File: config.mk
export PLATFORM = ihp-sg13g2
export DESIGN_NAME = poly_voice_mixer
export DESIGN_NICKNAME = d
export VERILOG_FILES = /design/src/rtl/mixer_pkg.sv /design/src/rtl/voice_sine_lookup.sv /design/src/rtl/poly_voice_mixer.sv
export SDC_FILE = /design/constraint.sdc
export NUM_CORES = 1
export LEC_CHECK = 0
export ABC_AREA = 1
export BUFFER_PORTS_ARGS = -buffer_cell sg13g2_buf_2
export CELL_PAD_IN_SITES_DETAIL_PLACEMENT = 1
export CELL_PAD_IN_SITES_GLOBAL_PLACEMENT = 1
export CORE_MARGIN = 35
export CORE_UTILIZATION = 29
export DETAILED_ROUTE_END_ITERATION = 8
export HOLD_SLACK_MARGIN = 0.1
export PLACE_DENSITY = 0.57
export SLEW_MARGIN = 20
export SYNTH_ARGS = -nofsm -noshare
export SYNTH_HDL_FRONTEND = slang
export SYNTH_SLANG_ARGS = --single-unit
File: constraint.sdc
create_clock -name clk -period 4.8 [get_ports clk]
set_input_delay 0.24 -clock clk [delete_from_list [all_inputs] [get_ports clk]]
set_output_delay 0.24 -clock clk [all_outputs]
set_load 0.01 [all_outputs]
File: src/rtl/mixer_pkg.sv
// mixer_pkg: shared constants, FSM state type and sine-table contents for
// poly_voice_mixer.
//   PHASE_W    phase accumulator width: {quad[1:0], addr[9:0], frac[9:0]}
//   ROM_ADDR_W quarter-wave table address width
//   SAMPLE_W   signed sample width (table output and mixer output)
package mixer_pkg;

  localparam int PHASE_W    = 22;
  localparam int ROM_ADDR_W = 10;
  localparam int SAMPLE_W   = 16;

  typedef enum logic [1:0] {
    IDLE  = 2'd0,
    FETCH = 2'd1,
    ACC   = 2'd2,
    DONE  = 2'd3
  } mixer_state_e;

  // Quarter-wave table entry. The table is the parabola a*(2048-a)/32, which
  // tracks sin(pi/2 * a/1024) closely, is never negative and peaks at exactly
  // 32767 for a = 1023. It is a pure function of the address, so synthesis
  // folds it into a 1024 x 16 constant table.
  function automatic logic [SAMPLE_W-1:0] rom_value(input logic [ROM_ADDR_W-1:0] addr);
    logic [21:0] prod;
    prod = {12'd0, addr} * (22'd2048 - {12'd0, addr});
    return SAMPLE_W'(prod >> 5);
  endfunction

endpackage

File: src/rtl/voice_sine_lookup.sv
// voice_sine_lookup: full-wave sine from a quarter-wave table, one-cycle
// registered result.
//   clk_i, reset_i  clock, asynchronous active-high reset (output clears to 0)
//   phase_i         22-bit phase {quad, addr, frac}; frac is not used
//   sine_o          signed sample for the phase presented on the previous cycle
// Quadrant handling: odd quadrants read the table mirrored (~addr), the upper
// two quadrants negate the result.
module voice_sine_lookup
  import mixer_pkg::*;
(
  input  logic                       clk_i,
  input  logic                       reset_i,
  input  logic [PHASE_W-1:0]         phase_i,
  output logic signed [SAMPLE_W-1:0] sine_o
);

  logic [1:0]                 quad;
  logic [ROM_ADDR_W-1:0]      addr;
  logic [ROM_ADDR_W-1:0]      rom_addr;
  logic [SAMPLE_W-1:0]        mag;
  logic signed [SAMPLE_W-1:0] sine_d;
  logic signed [SAMPLE_W-1:0] sine_q;
  logic                       unused_frac;

  assign quad        = phase_i[21:20];
  assign addr        = phase_i[19:10];
  assign unused_frac = ^phase_i[9:0];
  assign rom_addr    = quad[0] ? ~addr : addr;
  assign mag         = rom_value(rom_addr);
  // mag never exceeds 32767, so negation cannot overflow.
  assign sine_d      = quad[1] ? -$signed(mag) : $signed(mag);

  always_ff @(posedge clk_i or posedge reset_i) begin
    if (reset_i) sine_q <= '0;
    else         sine_q <= sine_d;
  end

  assign sine_o = sine_q;

endmodule

File: src/rtl/poly_voice_mixer.sv
// poly_voice_mixer: N-voice additive synth core. One time-shared sine lookup
// serves NUM_VOICES phase accumulators; each voice is scaled by its gain and
// summed, then the sum is scaled down to a 16-bit sample.
//   clk, reset     clock, asynchronous active-high reset
//   generate_next  sample-rate strobe; starts a frame when idle
//   step_size      per-voice phase step, voice v at [v*STEP_W +: STEP_W]
//   gain           per-voice unsigned gain Q0.GAIN_W, voice v at [v*GAIN_W +: GAIN_W]
//   enable         voice sounds and advances
//   note_on        voice phase cleared at the start of its slot
//   sample         signed mixed sample, held between frames
//   sample_ready   one-cycle pulse when sample updates
//   busy           frame in progress
//   overrun        sticky: generate_next seen while busy (cleared by reset only)
//   dbg_state      current FSM state
// Build option: MIXER_SATURATE_EN clamps the scaled sum to the 16-bit range;
// without it the low 16 bits are taken (two's-complement wrap).
//
// Strobe protocol: generate_next is a one-cycle request accepted only in IDLE
// (inputs are snapshotted on that edge); a request while busy, including the
// DONE cycle, is dropped and flags overrun. sample_ready pulses for exactly
// one cycle, 2*NUM_VOICES+2 cycles after the accepted request, and sample
// holds its value until the next pulse.
module poly_voice_mixer
  import mixer_pkg::*;
#(
  parameter int NUM_VOICES = 4,
  parameter int STEP_W     = 20,
  parameter int GAIN_W     = 8,
  parameter int OUT_SHIFT  = 2
) (
  input  logic                         clk,
  input  logic                         reset,
  input  logic                         generate_next,
  input  logic [NUM_VOICES*STEP_W-1:0] step_size,
  input  logic [NUM_VOICES*GAIN_W-1:0] gain,
  input  logic [NUM_VOICES-1:0]        enable,
  input  logic [NUM_VOICES-1:0]        note_on,
  output logic signed [SAMPLE_W-1:0]   sample,
  output logic                         sample_ready,
  output logic                         busy,
  output logic                         overrun,
  output mixer_state_e                 dbg_state
);

  localparam int VOICE_W = (NUM_VOICES > 1) ? $clog2(NUM_VOICES) : 1;
  localparam int PROD_W  = SAMPLE_W + GAIN_W + 1;
  localparam int ACC_W   = PROD_W + $clog2(NUM_VOICES);
  localparam int SHIFT   = GAIN_W + OUT_SHIFT;
  localparam logic [VOICE_W-1:0] LAST_V = VOICE_W'(NUM_VOICES - 1);

  mixer_state_e                   state_q, state_d;
  logic [VOICE_W-1:0]             v_q, v_d;
  logic signed [ACC_W-1:0]        acc_q, acc_d;
  logic signed [SAMPLE_W-1:0]     sample_q, sample_d;
  logic                           ready_q, ready_d;
  logic                           overrun_q, overrun_d;
  logic                           snap_load;

  logic [NUM_VOICES*STEP_W-1:0]   step_s_q;
  logic [NUM_VOICES*GAIN_W-1:0]   gain_s_q;
  logic [NUM_VOICES-1:0]          en_s_q;
  logic [NUM_VOICES-1:0]          non_s_q;

  logic [PHASE_W-1:0]             phase_q [NUM_VOICES];
  logic [PHASE_W-1:0]             phase_eff;
  logic [PHASE_W-1:0]             phase_next;
  logic [STEP_W-1:0]              cur_step;
  logic [GAIN_W-1:0]              cur_gain;
  logic signed [SAMPLE_W-1:0]     sine;
  logic signed [PROD_W-1:0]       prod;
  logic signed [SAMPLE_W-1:0]     s_out;

  // Current voice's snapshot fields; a pending note-on clears the phase
  // before it is used as the lookup address.
  assign cur_step   = step_s_q[v_q*STEP_W +: STEP_W];
  assign cur_gain   = gain_s_q[v_q*GAIN_W +: GAIN_W];
  assign phase_eff  = non_s_q[v_q] ? '0 : phase_q[v_q];
  assign phase_next = phase_eff + PHASE_W'(cur_step);

  voice_sine_lookup u_lookup (
    .clk_i   (clk),
    .reset_i (reset),
    .phase_i (phase_eff),
    .sine_o  (sine)
  );

  // Gain is unsigned, so it gets a zero sign bit before the signed multiply.
  assign prod = PROD_W'(sine) * PROD_W'($signed({1'b0, cur_gain}));

`ifdef MIXER_SATURATE_EN
  localparam logic signed [ACC_W-1:0] S_MAX = ACC_W'(32767);
  localparam logic signed [ACC_W-1:0] S_MIN = ACC_W'(-32768);
  logic signed [ACC_W-1:0] s_full;
  assign s_full = acc_q >>> SHIFT;
  always_comb begin
    s_out = SAMPLE_W'(s_full);
    if (s_full > S_MAX)      s_out = 16'sh7FFF;
    else if (s_full < S_MIN) s_out = 16'sh8000;
  end
`else
  assign s_out = SAMPLE_W'(acc_q >>> SHIFT);
`endif

  always_comb begin
    state_d   = state_q;
    v_d       = v_q;
    acc_d     = acc_q;
    sample_d  = sample_q;
    ready_d   = 1'b0;
    snap_load = 1'b0;
    overrun_d = overrun_q | (generate_next & (state_q != IDLE));
    case (state_q)
      IDLE: begin
        if (generate_next) begin
          state_d   = FETCH;
          v_d       = '0;
          acc_d     = '0;
          snap_load = 1'b1;
        end
      end
      FETCH: state_d = ACC;
      ACC: begin
        // Lookup issued in FETCH is valid now.
        if (en_s_q[v_q]) acc_d = acc_q + ACC_W'(prod);
        if (v_q == LAST_V) begin
          state_d = DONE;
        end else begin
          v_d     = v_q + VOICE_W'(1);
          state_d = FETCH;
        end
      end
      DONE: begin
        sample_d = s_out;
        ready_d  = 1'b1;
        state_d  = IDLE;
      end
      default: state_d = IDLE;
    endcase
  end

  always_ff @(posedge clk or posedge reset) begin
    if (reset) begin
      state_q   <= IDLE;
      v_q       <= '0;
      acc_q     <= '0;
      sample_q  <= '0;
      ready_q   <= 1'b0;
      overrun_q <= 1'b0;
    end else begin
      state_q   <= state_d;
      v_q       <= v_d;
      acc_q     <= acc_d;
      sample_q  <= sample_d;
      ready_q   <= ready_d;
      overrun_q <= overrun_d;
    end
  end

  always_ff @(posedge clk or posedge reset) begin
    if (reset) begin
      step_s_q <= '0;
      gain_s_q <= '0;
      en_s_q   <= '0;
      non_s_q  <= '0;
    end else if (snap_load) begin
      step_s_q <= step_size;
      gain_s_q <= gain;
      en_s_q   <= enable;
      non_s_q  <= note_on;
    end
  end

  // The phase update lands on the edge that also captures the lookup, so the
  // lookup always sees the pre-increment (possibly cleared) phase.
  always_ff @(posedge clk or posedge reset) begin
    if (reset) begin
      for (int i = 0; i < NUM_VOICES; i++) phase_q[i] <= '0;
    end else if (state_q == FETCH) begin
      phase_q[v_q] <= en_s_q[v_q] ? phase_next : phase_eff;
    end
  end

  assign sample       = sample_q;
  assign sample_ready = ready_q;
  assign busy         = (state_q != IDLE);
  assign overrun      = overrun_q;
  assign dbg_state    = state_q;

endmodule
File: ihp-sg13g2_excerpts/config.mk
# Some lines of ihp-sg13g2/config.mk
# The design's config.mk overrides what is set with ?=.
export DONT_USE_CELLS += \
sg13g2_lgcp_1 \
sg13g2_sighold \
sg13g2_slgcp_1 \
sg13g2_dfrbp_2
export IO_PLACER_V ?= Metal2
export IO_PLACER_H ?= Metal3
export MIN_ROUTING_LAYER    ?= Metal2
export MAX_ROUTING_LAYER    ?= Metal5
File: ihp-sg13g2_excerpts/tech.lef
# Some lines of ihp-sg13g2/lef/sg13g2_tech.lef
LAYER Metal2
  TYPE ROUTING ;
  DIRECTION VERTICAL ;
  PITCH 0.48 ;
  WIDTH 0.20 ;
END Metal2
LAYER Metal3
  TYPE ROUTING ;
  DIRECTION HORIZONTAL ;
  PITCH 0.42 ;
  WIDTH 0.20 ;
END Metal3
LAYER Metal4
  TYPE ROUTING ;
  DIRECTION VERTICAL ;
  PITCH 0.48 ;
  WIDTH 0.20 ;
END Metal4
LAYER Metal5
  TYPE ROUTING ;
  DIRECTION HORIZONTAL ;
  PITCH 0.42 ;
  WIDTH 0.20 ;
END Metal5
# Some lines of ihp-sg13g2/lef/sg13g2_stdcell.lef
SITE CoreSite
  CLASS CORE ;
  SIZE 0.48 BY 3.78 ;
END CoreSite
File: ihp-sg13g2_excerpts/setRC.tcl
# Some lines of ihp-sg13g2/setRC.tcl
# kohm/um and pF/um, for estimates until the routed wires are extracted.
set_layer_rc -layer Metal2 -resistance 2.53519E-03 -capacitance 1.69121E-04
set_layer_rc -layer Metal3 -resistance 1.54329E-03 -capacitance 1.82832E-04
set_layer_rc -layer Metal4 -resistance 6.31424E-04 -capacitance 1.66454E-04
set_layer_rc -layer Metal5 -resistance 6.84051E-04 -capacitance 8.57431E-05
set_wire_rc -signal -resistance 2.07259E-03 -capacitance 1.73072E-04
set_wire_rc -clock -resistance 2.48603E-03 -capacitance 1.44812E-04
File: ihp-sg13g2_excerpts/cells.lib
/* Parts of the Liberty data used for synthesis and timing (excerpt, values as in the source).
   Cells: for some kinds of gate, the type with the most total area after synthesis (run 1). It also
   covers part of the worst setup path after synthesis (run 1). Some of that path's arcs have their
   delay table, with only the index points near the path's slews and loads. Where several tables fit
   an arc's edges, the slowest sets its delay; tables that set no delay on this path are left out.
   The other tables are samples, cut to their first index points. Everything else is left out. */
/* ihp-sg13g2/lib/sg13g2_stdcell_typ_1p20V_25C.lib */
library (sg13g2_stdcell_typ_1p20V_25C) {
  delay_model : table_lookup;
  capacitive_load_unit (1,pf);
  leakage_power_unit : "1pW";
  time_unit : "1ns";
  voltage_unit : "1V";
  nom_temperature : 25;
  nom_voltage : 1.2;
  operating_conditions (sg13g2_stdcell_typ_1p20V_25C) {
    process : 1;
    temperature : 25;
    voltage : 1.2;
  }
  power_lut_template (POWER_7x7ds1) {
    variable_1 : input_transition_time;
    variable_2 : total_output_net_capacitance;
  }
  lu_table_template (TIMING_DELAY_7x7ds1) {
    variable_1 : input_net_transition;
    variable_2 : total_output_net_capacitance;
  }
  power_lut_template (passive_POWER_7x1ds1) {
    variable_1 : input_transition_time;
  }
  cell (sg13g2_buf_16) {
    area : 45.36;
    pin (X) {
      direction : "output";
      function : "A";
      max_capacitance : 4.8;
      timing () {
        related_pin : "A";
        timing_sense : positive_unate;
        timing_type : combinational;
        cell_fall (TIMING_DELAY_7x7ds1) {
          index_1 ("0.0186, 0.0966");
          index_2 ("0.001, 0.3744");
          values ( \
            "0.0631229, 0.12956", \
            "0.100157, 0.167888" \
          );
        }
      }
    }
    pin (A) {
      direction : "input";
      capacitance : 0.0170499;
    }
  }
  cell (sg13g2_dfrbpq_1) {
    area : 48.9888;
    cell_leakage_power : 510.516;
    pin (Q) {
      direction : "output";
      function : "IQ";
      max_capacitance : 0.3;
    }
    pin (CLK) {
      direction : "input";
      capacitance : 0.00276968;
      internal_power () {
        rise_power (passive_POWER_7x1ds1) {
          index_1 ("0.0186, 0.0966, 0.174");
          values ( \
            "0.0110468, 0.0106605, 0.0106869" \
          );
        }
      }
    }
    pin (D) {
      direction : "input";
      capacitance : 0.00141962;
    }
    pin (RESET_B) {
      direction : "input";
      capacitance : 0.00508666;
    }
    ff (IQ,IQN) {
      clear : "RESET_B'";
      clocked_on : "CLK";
      next_state : "D";
    }
  }
  cell (sg13g2_mux2_1) {
    area : 18.144;
    cell_leakage_power : 246.339;
    pin (X) {
      direction : "output";
      function : "(!S*A0)+(S*A1)";
      max_capacitance : 0.3;
    }
    pin (A0) {
      direction : "input";
      capacitance : 0.00278055;
    }
    pin (A1) {
      direction : "input";
      capacitance : 0.00288461;
    }
    pin (S) {
      direction : "input";
      capacitance : 0.00505031;
    }
  }
  cell (sg13g2_nand2_1) {
    area : 7.2576;
    cell_leakage_power : 81.2456;
    pin (Y) {
      direction : "output";
      function : "!(A*B)";
      max_capacitance : 0.3;
      internal_power () {
        related_pin : "B";
        rise_power (POWER_7x7ds1) {
          index_1 ("0.0186, 0.0966, 0.174");
          index_2 ("0.001, 0.0234, 0.039");
          values ( \
            "0.00191815, 0.00206323, 0.00203896", \
            "0.00176814, 0.00192937, 0.00193448", \
            "0.00188254, 0.00186873, 0.00190522" \
          );
        }
      }
    }
    pin (A) {
      direction : "input";
      capacitance : 0.00288593;
    }
    pin (B) {
      direction : "input";
      capacitance : 0.00297812;
    }
  }
  cell (sg13g2_nand2b_2) {
    area : 14.5152;
    pin (Y) {
      direction : "output";
      function : "!(!A_N*B)";
      max_capacitance : 0.6;
      timing () {
        related_pin : "A_N";
        timing_sense : positive_unate;
        timing_type : combinational;
        cell_fall (TIMING_DELAY_7x7ds1) {
          index_1 ("0.0186, 0.0966");
          index_2 ("0.001, 0.0468, 0.078");
          values ( \
            "0.0842136, 0.188233, 0.254974", \
            "0.122387, 0.226631, 0.293458" \
          );
        }
      }
    }
    pin (A_N) {
      direction : "input";
      capacitance : 0.00219968;
    }
    pin (B) {
      direction : "input";
      capacitance : 0.00561566;
    }
  }
  cell (sg13g2_nor2_1) {
    area : 7.2576;
    cell_leakage_power : 82.9235;
    pin (Y) {
      direction : "output";
      function : "!(A+B)";
      max_capacitance : 0.3;
    }
    pin (A) {
      direction : "input";
      capacitance : 0.00304068;
    }
    pin (B) {
      direction : "input";
      capacitance : 0.00291906;
    }
  }
  cell (sg13g2_nor2_2) {
    area : 10.8864;
    pin (Y) {
      direction : "output";
      function : "!(A+B)";
      max_capacitance : 0.3;
      timing () {
        related_pin : "B";
        timing_sense : negative_unate;
        timing_type : combinational;
        cell_fall (TIMING_DELAY_7x7ds1) {
          index_1 ("0.0186, 0.0966, 0.174");
          index_2 ("0.001, 0.0234");
          values ( \
            "0.0197571, 0.0476104", \
            "0.0386333, 0.0870498", \
            "0.0485818, 0.112864" \
          );
        }
      }
    }
    pin (A) {
      direction : "input";
      capacitance : 0.00580332;
    }
    pin (B) {
      direction : "input";
      capacitance : 0.00560432;
    }
  }
  cell (sg13g2_o21ai_1) {
    area : 9.072;
    pin (Y) {
      direction : "output";
      function : "!((A1+A2)*B1)";
      max_capacitance : 0.3;
      timing () {
        related_pin : "A2";
        timing_sense : negative_unate;
        timing_type : combinational;
        cell_rise (TIMING_DELAY_7x7ds1) {
          index_1 ("0.0186, 0.0966, 0.174");
          index_2 ("0.001, 0.0234, 0.039");
          values ( \
            "0.0584838, 0.216364, 0.323736", \
            "0.0878974, 0.251992, 0.359716", \
            "0.108542, 0.286795, 0.394957" \
          );
        }
      }
    }
    pin (A1) {
      direction : "input";
      capacitance : 0.00337155;
    }
    pin (A2) {
      direction : "input";
      capacitance : 0.0033406;
    }
    pin (B1) {
      direction : "input";
      capacitance : 0.00320963;
    }
  }
  cell (sg13g2_xor2_1) {
    area : 14.5152;
    cell_leakage_power : 184.817;
    pin (X) {
      direction : "output";
      function : "(A^B)";
      max_capacitance : 0.3;
      timing () {
        related_pin : "B";
        timing_sense : positive_unate;
        timing_type : combinational;
        when : "!A";
        cell_rise (TIMING_DELAY_7x7ds1) {
          index_1 ("0.0186, 0.0966, 0.174");
          index_2 ("0.001, 0.0234");
          values ( \
            "0.0748588, 0.203347", \
            "0.106176, 0.236836", \
            "0.127468, 0.258204" \
          );
        }
      }
    }
    pin (A) {
      direction : "input";
      capacitance : 0.00574527;
    }
    pin (B) {
      direction : "input";
      capacitance : 0.00513561;
    }
  }
}
**The excerpt's cells in the synthesized netlist (run 1)**

Instances and area:

| cell | number | area (µm²) |
|---|---|---|
| dfrbpq_1 | 272 | 13,325.0 |
| nand2_1 | 507 | 3,679.6 |
| xor2_1 | 182 | 2,641.8 |
| nor2_1 | 353 | 2,561.9 |
| mux2_1 | 121 | 2,195.4 |
| o21ai_1 | 139 | 1,261.0 |
| nor2_2 | 20 | 217.7 |
| buf_16 | 2 | 90.7 |
| nand2b_2 | 5 | 72.6 |
| other types (27) | 1,443 | 13,811.9 |
| total | 3,044 | 39,857.6 |

**Worst setup path after synthesis (run 1), arc by arc**

Ideal clock, no wire load.

- Path kind: register -> register
- Clock arrival at the launching flip-flop: 0.0000 ns

Arcs:

| cell | pins | edges | slew at the input (ns) | load (pF) | cell delay (ns) |
|---|---|---|---|---|---|
| dfrbpq_1 | CLK -> Q | rise -> fall | 0.0000 | 0.0084 | 0.1635 |
| buf_8 | A -> X | fall -> fall | 0.0358 | 0.0391 | 0.0847 |
| buf_16 | A -> X | fall -> fall | 0.0306 | 0.0338 | 0.0747 |
| nor2_2 | A -> Y | fall -> rise | 0.0227 | 0.0175 | 0.0900 |
| nand2_2 | A -> Y | rise -> fall | 0.0895 | 0.0055 | 0.0585 |
| nand2_2 | A -> Y | fall -> rise | 0.0419 | 0.0058 | 0.0336 |
| nor2_2 | B -> Y | rise -> fall | 0.0352 | 0.0171 | 0.0470 |
| buf_8 | A -> X | fall -> fall | 0.0400 | 0.0420 | 0.0877 |
| nand3_1 | B -> Y | fall -> rise | 0.0318 | 0.0057 | 0.0480 |
| nand2_2 | A -> Y | rise -> fall | 0.0476 | 0.0084 | 0.0531 |
| buf_8 | A -> X | fall -> fall | 0.0424 | 0.0256 | 0.0831 |
| nor2_2 | A -> Y | fall -> rise | 0.0259 | 0.0088 | 0.0650 |
| [13 not listed] | n/a | n/a | n/a | n/a | n/a |
| xor2_1 | B -> X | rise -> rise | 0.1021 | 0.0080 | 0.1487 |
| xnor2_1 | B -> Y | rise -> rise | 0.0958 | 0.0059 | 0.1150 |
| nor2_1 | B -> Y | rise -> fall | 0.0896 | 0.0081 | 0.0649 |
| nand2b_2 | A_N -> Y | fall -> fall | 0.0453 | 0.0142 | 0.1273 |
| nor2_1 | B -> Y | fall -> rise | 0.0597 | 0.0060 | 0.0782 |
| nand2_2 | B -> Y | rise -> fall | 0.0742 | 0.0055 | 0.0612 |
| nand2_2 | A -> Y | fall -> rise | 0.0346 | 0.0081 | 0.0354 |
| xor2_1 | B -> X | rise -> rise | 0.0374 | 0.0090 | 0.1283 |
| nor2b_2 | B_N -> Y | rise -> rise | 0.1057 | 0.0080 | 0.1402 |
| nand2_2 | A -> Y | rise -> fall | 0.0557 | 0.0060 | 0.0498 |
| o21ai_1 | A2 -> Y | fall -> rise | 0.0428 | 0.0051 | 0.0969 |
| xnor2_1 | B -> Y | rise -> rise | 0.0898 | 0.0014 | 0.0987 |

- Arrival: 3.5450 ns
- Data required time: 4.6731 ns
- Slack: 1.1281 ns

==> results of run 1 <==
==> worst reg2reg max path, delay by kind of cell (launching register included) <==
family	cells	stage delay (ps)
AO/OA/AOI/OAI	3	290
flip-flops	1	220
XOR/XNOR	9	1400
buffers and inverters	9	830
AND/OR/NAND/NOR	17	1490
==> kinds of logic after synthesis <==
group / synth area share (%)
xor gates and xnor gates: 12.9
AOI/OAI and AO/OA: 11.9
muxes: 5.51
and+or+nand+nor: 28.4
DFF: 33.4
buffers and inverters: 7.81
==> area by class of cell <==
| cell class | instances | share of cell area, % |
|---|---|---|
| timing repair buffer | 481 | 10.7 |
| clock buffer | 49 | 4.88 |
| sequential | 272 | 29.3 |
| inverter | 288 | 3.59 |
| multi-input combinational | 2348 | 51.5 |
==> metal layers <==
layer / share of wire, % / global-route usage (%)
Metal3: 45 / 10.4
Metal5: 0 / 0
Metal2: 54 / 14.9
Metal4: 1.0 / 0
==> sequential cells by signal, summed over array words and instances (netlist names) <==
register,cells
v_q,2
dbg_state,2
step_s_q,80
non_s_q,4
overrun,1
phase_q,88
acc_q,26
u_lookup.sine_o,16
sample,16
sample_ready,1
en_s_q,4
gain_s_q,32
==> layout by cell type, fill, tap and decap left out, types with 49 or more instances in the layout <==
cell type,instances
dlygate4sd3_1,112
xnor2_1,173
nand3_1,192
nor2b_1,75
dfrbpq_1,270
o21ai_1,139
xor2_1,182
a21oi_1,200
and2_1,56
nand2b_1,82
a21o_1,57
nand2_1,502
nor2_1,350
mux2_1,121
buf_16,49
buf_1,200
buf_2,159
inv_1,268
a22oi_1,78
nand2_2,64
==> repair_timing <==
action / in CTS / in global routing
gates resized for setup: 0 / 22
setup buffers: 0 / 41
endpoints found under the hold margin: 106 / 7
hold buffers: 105 / 7
endpoints found under the setup margin: 0 / 16
==> worst paths after layout <==
kind                                      start                            end  slack, ps
setup / recovery             v_q[1]$_DFFE_PP0P_  u_lookup.sine_o[12]$_DFF_PP0_        470
hold / removal                         gain[22]       gain_s_q[22]$_DFFE_PP0P_        180
setup reg to reg             v_q[1]$_DFFE_PP0P_  u_lookup.sine_o[12]$_DFF_PP0_        470
hold reg to reg            acc_q[0]$_DFFE_PP0P_           acc_q[0]$_DFFE_PP0P_        280
max in group asynchronous                 reset        step_s_q[3]$_DFFE_PP0P_       3200
min in group asynchronous                 reset          sample[0]$_DFFE_PP0P_        400
==> per-stage QoR <==
stage | setup TNS [ps] | instance area [um^2]
after floorplan | 0 | 39900
after global placement | 0 | 41100
after detailed placement | 0 | 41100
after CTS | 0 | 45000
after global routing | -53.4 | 45500
final | 0 | 45500
==> flow_summary.ini, run 1 <==
[synth]
synth_top_cell_area_share_pct = 33.4
synthTopCellsByArea = dfrbpq_1 33%, nand2_1 9.2%, xor2_1 6.6%
synthFlopType = dfrbpq_1
synth_area_um2 = 39900
ys_seq_elements = 272
synth.yosys.seq_area_share_pct = 33.4
synth_cells = 3044
synthMostInstantiatedCell = nand2_1
synth.net_count = 3167
yosys_warnings = 1
syn_area_per_cell_um2 = 13.1
synth_top_cell_by_area = dfrbpq_1
synth.distinct_cells = 36
netlist_top_cells_count = 507 x nand2_1, 353 x nor2_1, 272 x dfrbpq_1

[placement]
placed_cells = 3238
dp_hpwl_um = 77800
dp_slack_ps = 143
gp_congestion = 0.499
port_buffers = 143

[timing]
hold_violations = 0
fmax_mhz = 231
setup_ws_ps = 467
setup_viol = 0
hold_slack_ps = 176
period_needed_ps = 4330
fin_crit_sh_pct = 90.3
worst_pin_slew_ps = 435
slew_headroom_pct = 82.6
drv_fanout = 0
slew_viol_final = 0
finClkSkew_ps = 10.2

[global_route]
antenna_found_initial = 1
grt_pass1_vias = 21900
grt_start_max_net_pins = 9
grt_pass1_wl_um = 146000
gr-usage-all-layers_pct = 6.22
grt-ovfl-total = 0

[setup_path]
cp.required_ps = 4960
crit_path_max_incr_delay_ps = 220
end_kind = flop
crit_buf_inv = 9
critical-path-slowest-cell = dfrbpq_2
worstSetupPathDepth = 38
cp-start-kind = flop
arrival_ps = 4490
path_max_fanout = 6
r2r_cells = 38
cpMostUsedCell = xor2_1
path_delay_family = simple AND/OR/NAND/NOR gates
path_class = flop to flop

[floorplanning]
fp-row-count = 97
taps = 0
die_height_um = 441
die_area_um2 = 194000
die_x_um = 441
pin_count = 144
core_area_um2 = 136000
start_util_pct = 29.3

[clocking]
ctsLongestPathBuffers = 3
clkLatencyLatePin_ps = 290
clock-sinks = 272
cts_tree = done
clk_pin_slew_worst_paths_ps = 20
cts_buffers = 43
root_buffer = buf_16
h-tree-depth = 3

[status]
outcome = complete, no violations

[drt]
drt-initial-drc-count = 645
drcViolationCount = 0
via_per_inst = 5.87
wl_per_cell_um = 27.6
metal4RoutedLength_um = 997
finalWirelength_um = 95000
dr_wl_metal3_um = 42500
vias = 20200
postRouteAntennaNets = 0
first_pass_iters = 4
wl_metal2_um = 51400

[layout]
seq_area_um2 = 13300
fin_nets = 3557
final_core_util_pct = 33.5
drive_gt1_share_pct = 9.95
multi_input_area_um2 = 23500
synthToLayoutAreaGrowth_pct = 14.3
final_cells = 3438
fill_cells = 10100
diodes = 0

[job]
cap_violations = 0

[min_path]
hold_depth = 2
hold_path.class = input port to flop
Power of run 1 is left out: the tool's default activity adds up to more than one toggle a clock period on the data nets, which glitch-free logic cannot reach.
==> run 2: changes to the inputs <==
--- a/config.mk
+++ b/config.mk
@@ -10,10 +10,10 @@
 export CELL_PAD_IN_SITES_DETAIL_PLACEMENT = 1
 export CELL_PAD_IN_SITES_GLOBAL_PLACEMENT = 1
 export CORE_MARGIN = 35
-export CORE_UTILIZATION = 29
+export CORE_UTILIZATION = 44
 export DETAILED_ROUTE_END_ITERATION = 8
 export HOLD_SLACK_MARGIN = 0.1
-export PLACE_DENSITY = 0.57
+export PLACE_DENSITY = 0.8
 export SLEW_MARGIN = 20
 export SYNTH_ARGS = -nofsm -noshare
 export SYNTH_HDL_FRONTEND = slang
==> run 2 against run 1 <==
Effect of this change:
- sequential share of layout area rose by 0.77 points
- register-to-register slack worse by 80 ps
- first-iteration DRC count up 46%
- non-clock buffer count fell by 75
- critical path depth increased by 5
- utilization rose by 17 points
==> flow_summary.ini, run 2 (synthesis results as in run 1) <==
[timing]
fin_crit_sh_pct = 91.9
finClkSkew_ps = 7.67
setup_ws_ps = 390
worst_pin_slew_ps = 483
fmax_mhz = 227
setup_viol = 0
slew_headroom_pct = 80.7
slew_viol_final = 0
period_needed_ps = 4410
drv_fanout = 0
hold_violations = 0

[clocking]
h-tree-depth = 3
cts_buffers = 43
clk_pin_slew_worst_paths_ps = 30
clkLatencyLatePin_ps = 280
clock-sinks = 272
cts_tree = done
root_buffer = buf_16
ctsLongestPathBuffers = 3

[floorplanning]
die_x_um = 371
die_area_um2 = 138000
fp-row-count = 78
pin_count = 144
die_height_um = 371
core_area_um2 = 88600
taps = 0
start_util_pct = 45.0

[global_route]
grt-ovfl-total = 0
grt_start_max_net_pins = 9
gr-usage-all-layers_pct = 8.45
grt_pass1_vias = 21000
grt_pass1_wl_um = 142000
antenna_found_initial = 0

[setup_path]
crit_path_max_incr_delay_ps = 250
end_kind = flop
rrSetupSlack_ps = 390
cp.required_ps = 4960
critical-path-slowest-cell = dfrbpq_2
cpMostUsedCell = nand2_1
path_max_fanout = 8
cp-start-kind = flop
arrival_ps = 4570
path_class = flop to flop

[layout]
largest_register = phase_q
drive_gt1_share_pct = 10.3
final_cells = 3363
reg_top3 = phase_q x88, step_s_q x80, gain_s_q x32
fin_nets = 3482
final_cell_mix = 499 x nand2_1, 351 x nor2_1, 270 x dfrbpq_1, 268 x inv_1, 201 x a21oi_1
largest_reg_flops = 88
diodes = 0
synthToLayoutAreaGrowth_pct = 11.3
layout_commonest_cell = nand2_1

[drt]
drt-initial-drc-count = 940
via_per_inst = 6.16
drcViolationCount = 0
first_pass_iters = 5
finalWirelength_um = 94400
wl_per_cell_um = 28.1
vias = 20700
postRouteAntennaNets = 0

[status]
outcome = complete, no violations

[placement]
port_buffers = 143
gp_congestion = 0.510
dp_slack_ps = 3.37
dp_hpwl_um = 75500
placed_cells = 3230

[min_path]
hold_path.class = input port to flop

[job]
cap_violations = 0
run 2: cell count changes in the layout (fill, tap and decap cells not counted), moves of 3 or more:
cell,delta
dlygate4sd3_1,-70
buf_1,-11
buf_2,+4
buf_4,+3
nand2_1,-3
nand2_2,+3
run 2: stage by stage:
step / hold WS [ps] / setup TNS, ps / instance area [um^2] / util [%]
3_3_place_gp: 271 / 0 / 41000 / 46.3
5_1_grt: 96.9 / -95.1 / 44400 / 50.1
3_5_place_dp: 277 / 0 / 41000 / 46.3
4_1_cts: 100 / 0 / 43400 / 49.0
6_report: 157 / 0 / 44400 / 50.1
2_1_floorplan: 262 / 0 / 39900 / -
run 2: path summary, 6_finish.rpt:
kind	start	cells after the start	end
worst max register to register	v_q[0]$_DFFE_PP0P_	43	acc_q[25]$_DFFE_PP0P_
worst min register to register	overrun$_DFF_PP0_	1	overrun$_DFF_PP0_
worst max-delay path	v_q[0]$_DFFE_PP0P_	43	acc_q[25]$_DFFE_PP0P_
min in group asynchronous	reset	3	gain_s_q[29]$_DFFE_PP0P_
worst min-delay path	step_size[43]	2	step_s_q[43]$_DFFE_PP0P_
max in group asynchronous	reset	8	step_s_q[54]$_DFFE_PP0P_
run 2: layout make-up:
class	count	area, um^2
sequential	272	13300
fill	6396	44200
multi-input combinational	2348	23500
timing repair buffer	406	3730
clock buffer	49	2220
inverter	288	1640
run 2: timing repair:
item / CTS / global route
hold buffers: 9 / 33
resized for setup: 0 / 37
pin swaps: 1 / 20
cloned: 0 / 0
hold endpoints to repair: 9 / 33
setup endpoints to repair: 1 / 17
setup buffers: 1 / 41
run 2: metal layers:
layer | track usage, % | up-vias | wire length (um)
Metal5 | 0 | - | 11
Metal4 | 0.0967 | 2 | 2850
Metal3 | 12.9 | 437 | 38300
Metal2 | 21.7 | 9641 | 53200
Metal1 | - | 10600 | -
run 2: worst max-delay path: cells and delay by family, from the launching register on:
family	cells	cell delay, ps
flops	1	250
buf+inv	6	590
xor+xnor	6	870
simple gates	30	2500
compound gates	1	90
Power of run 2 is left out for the same reason.
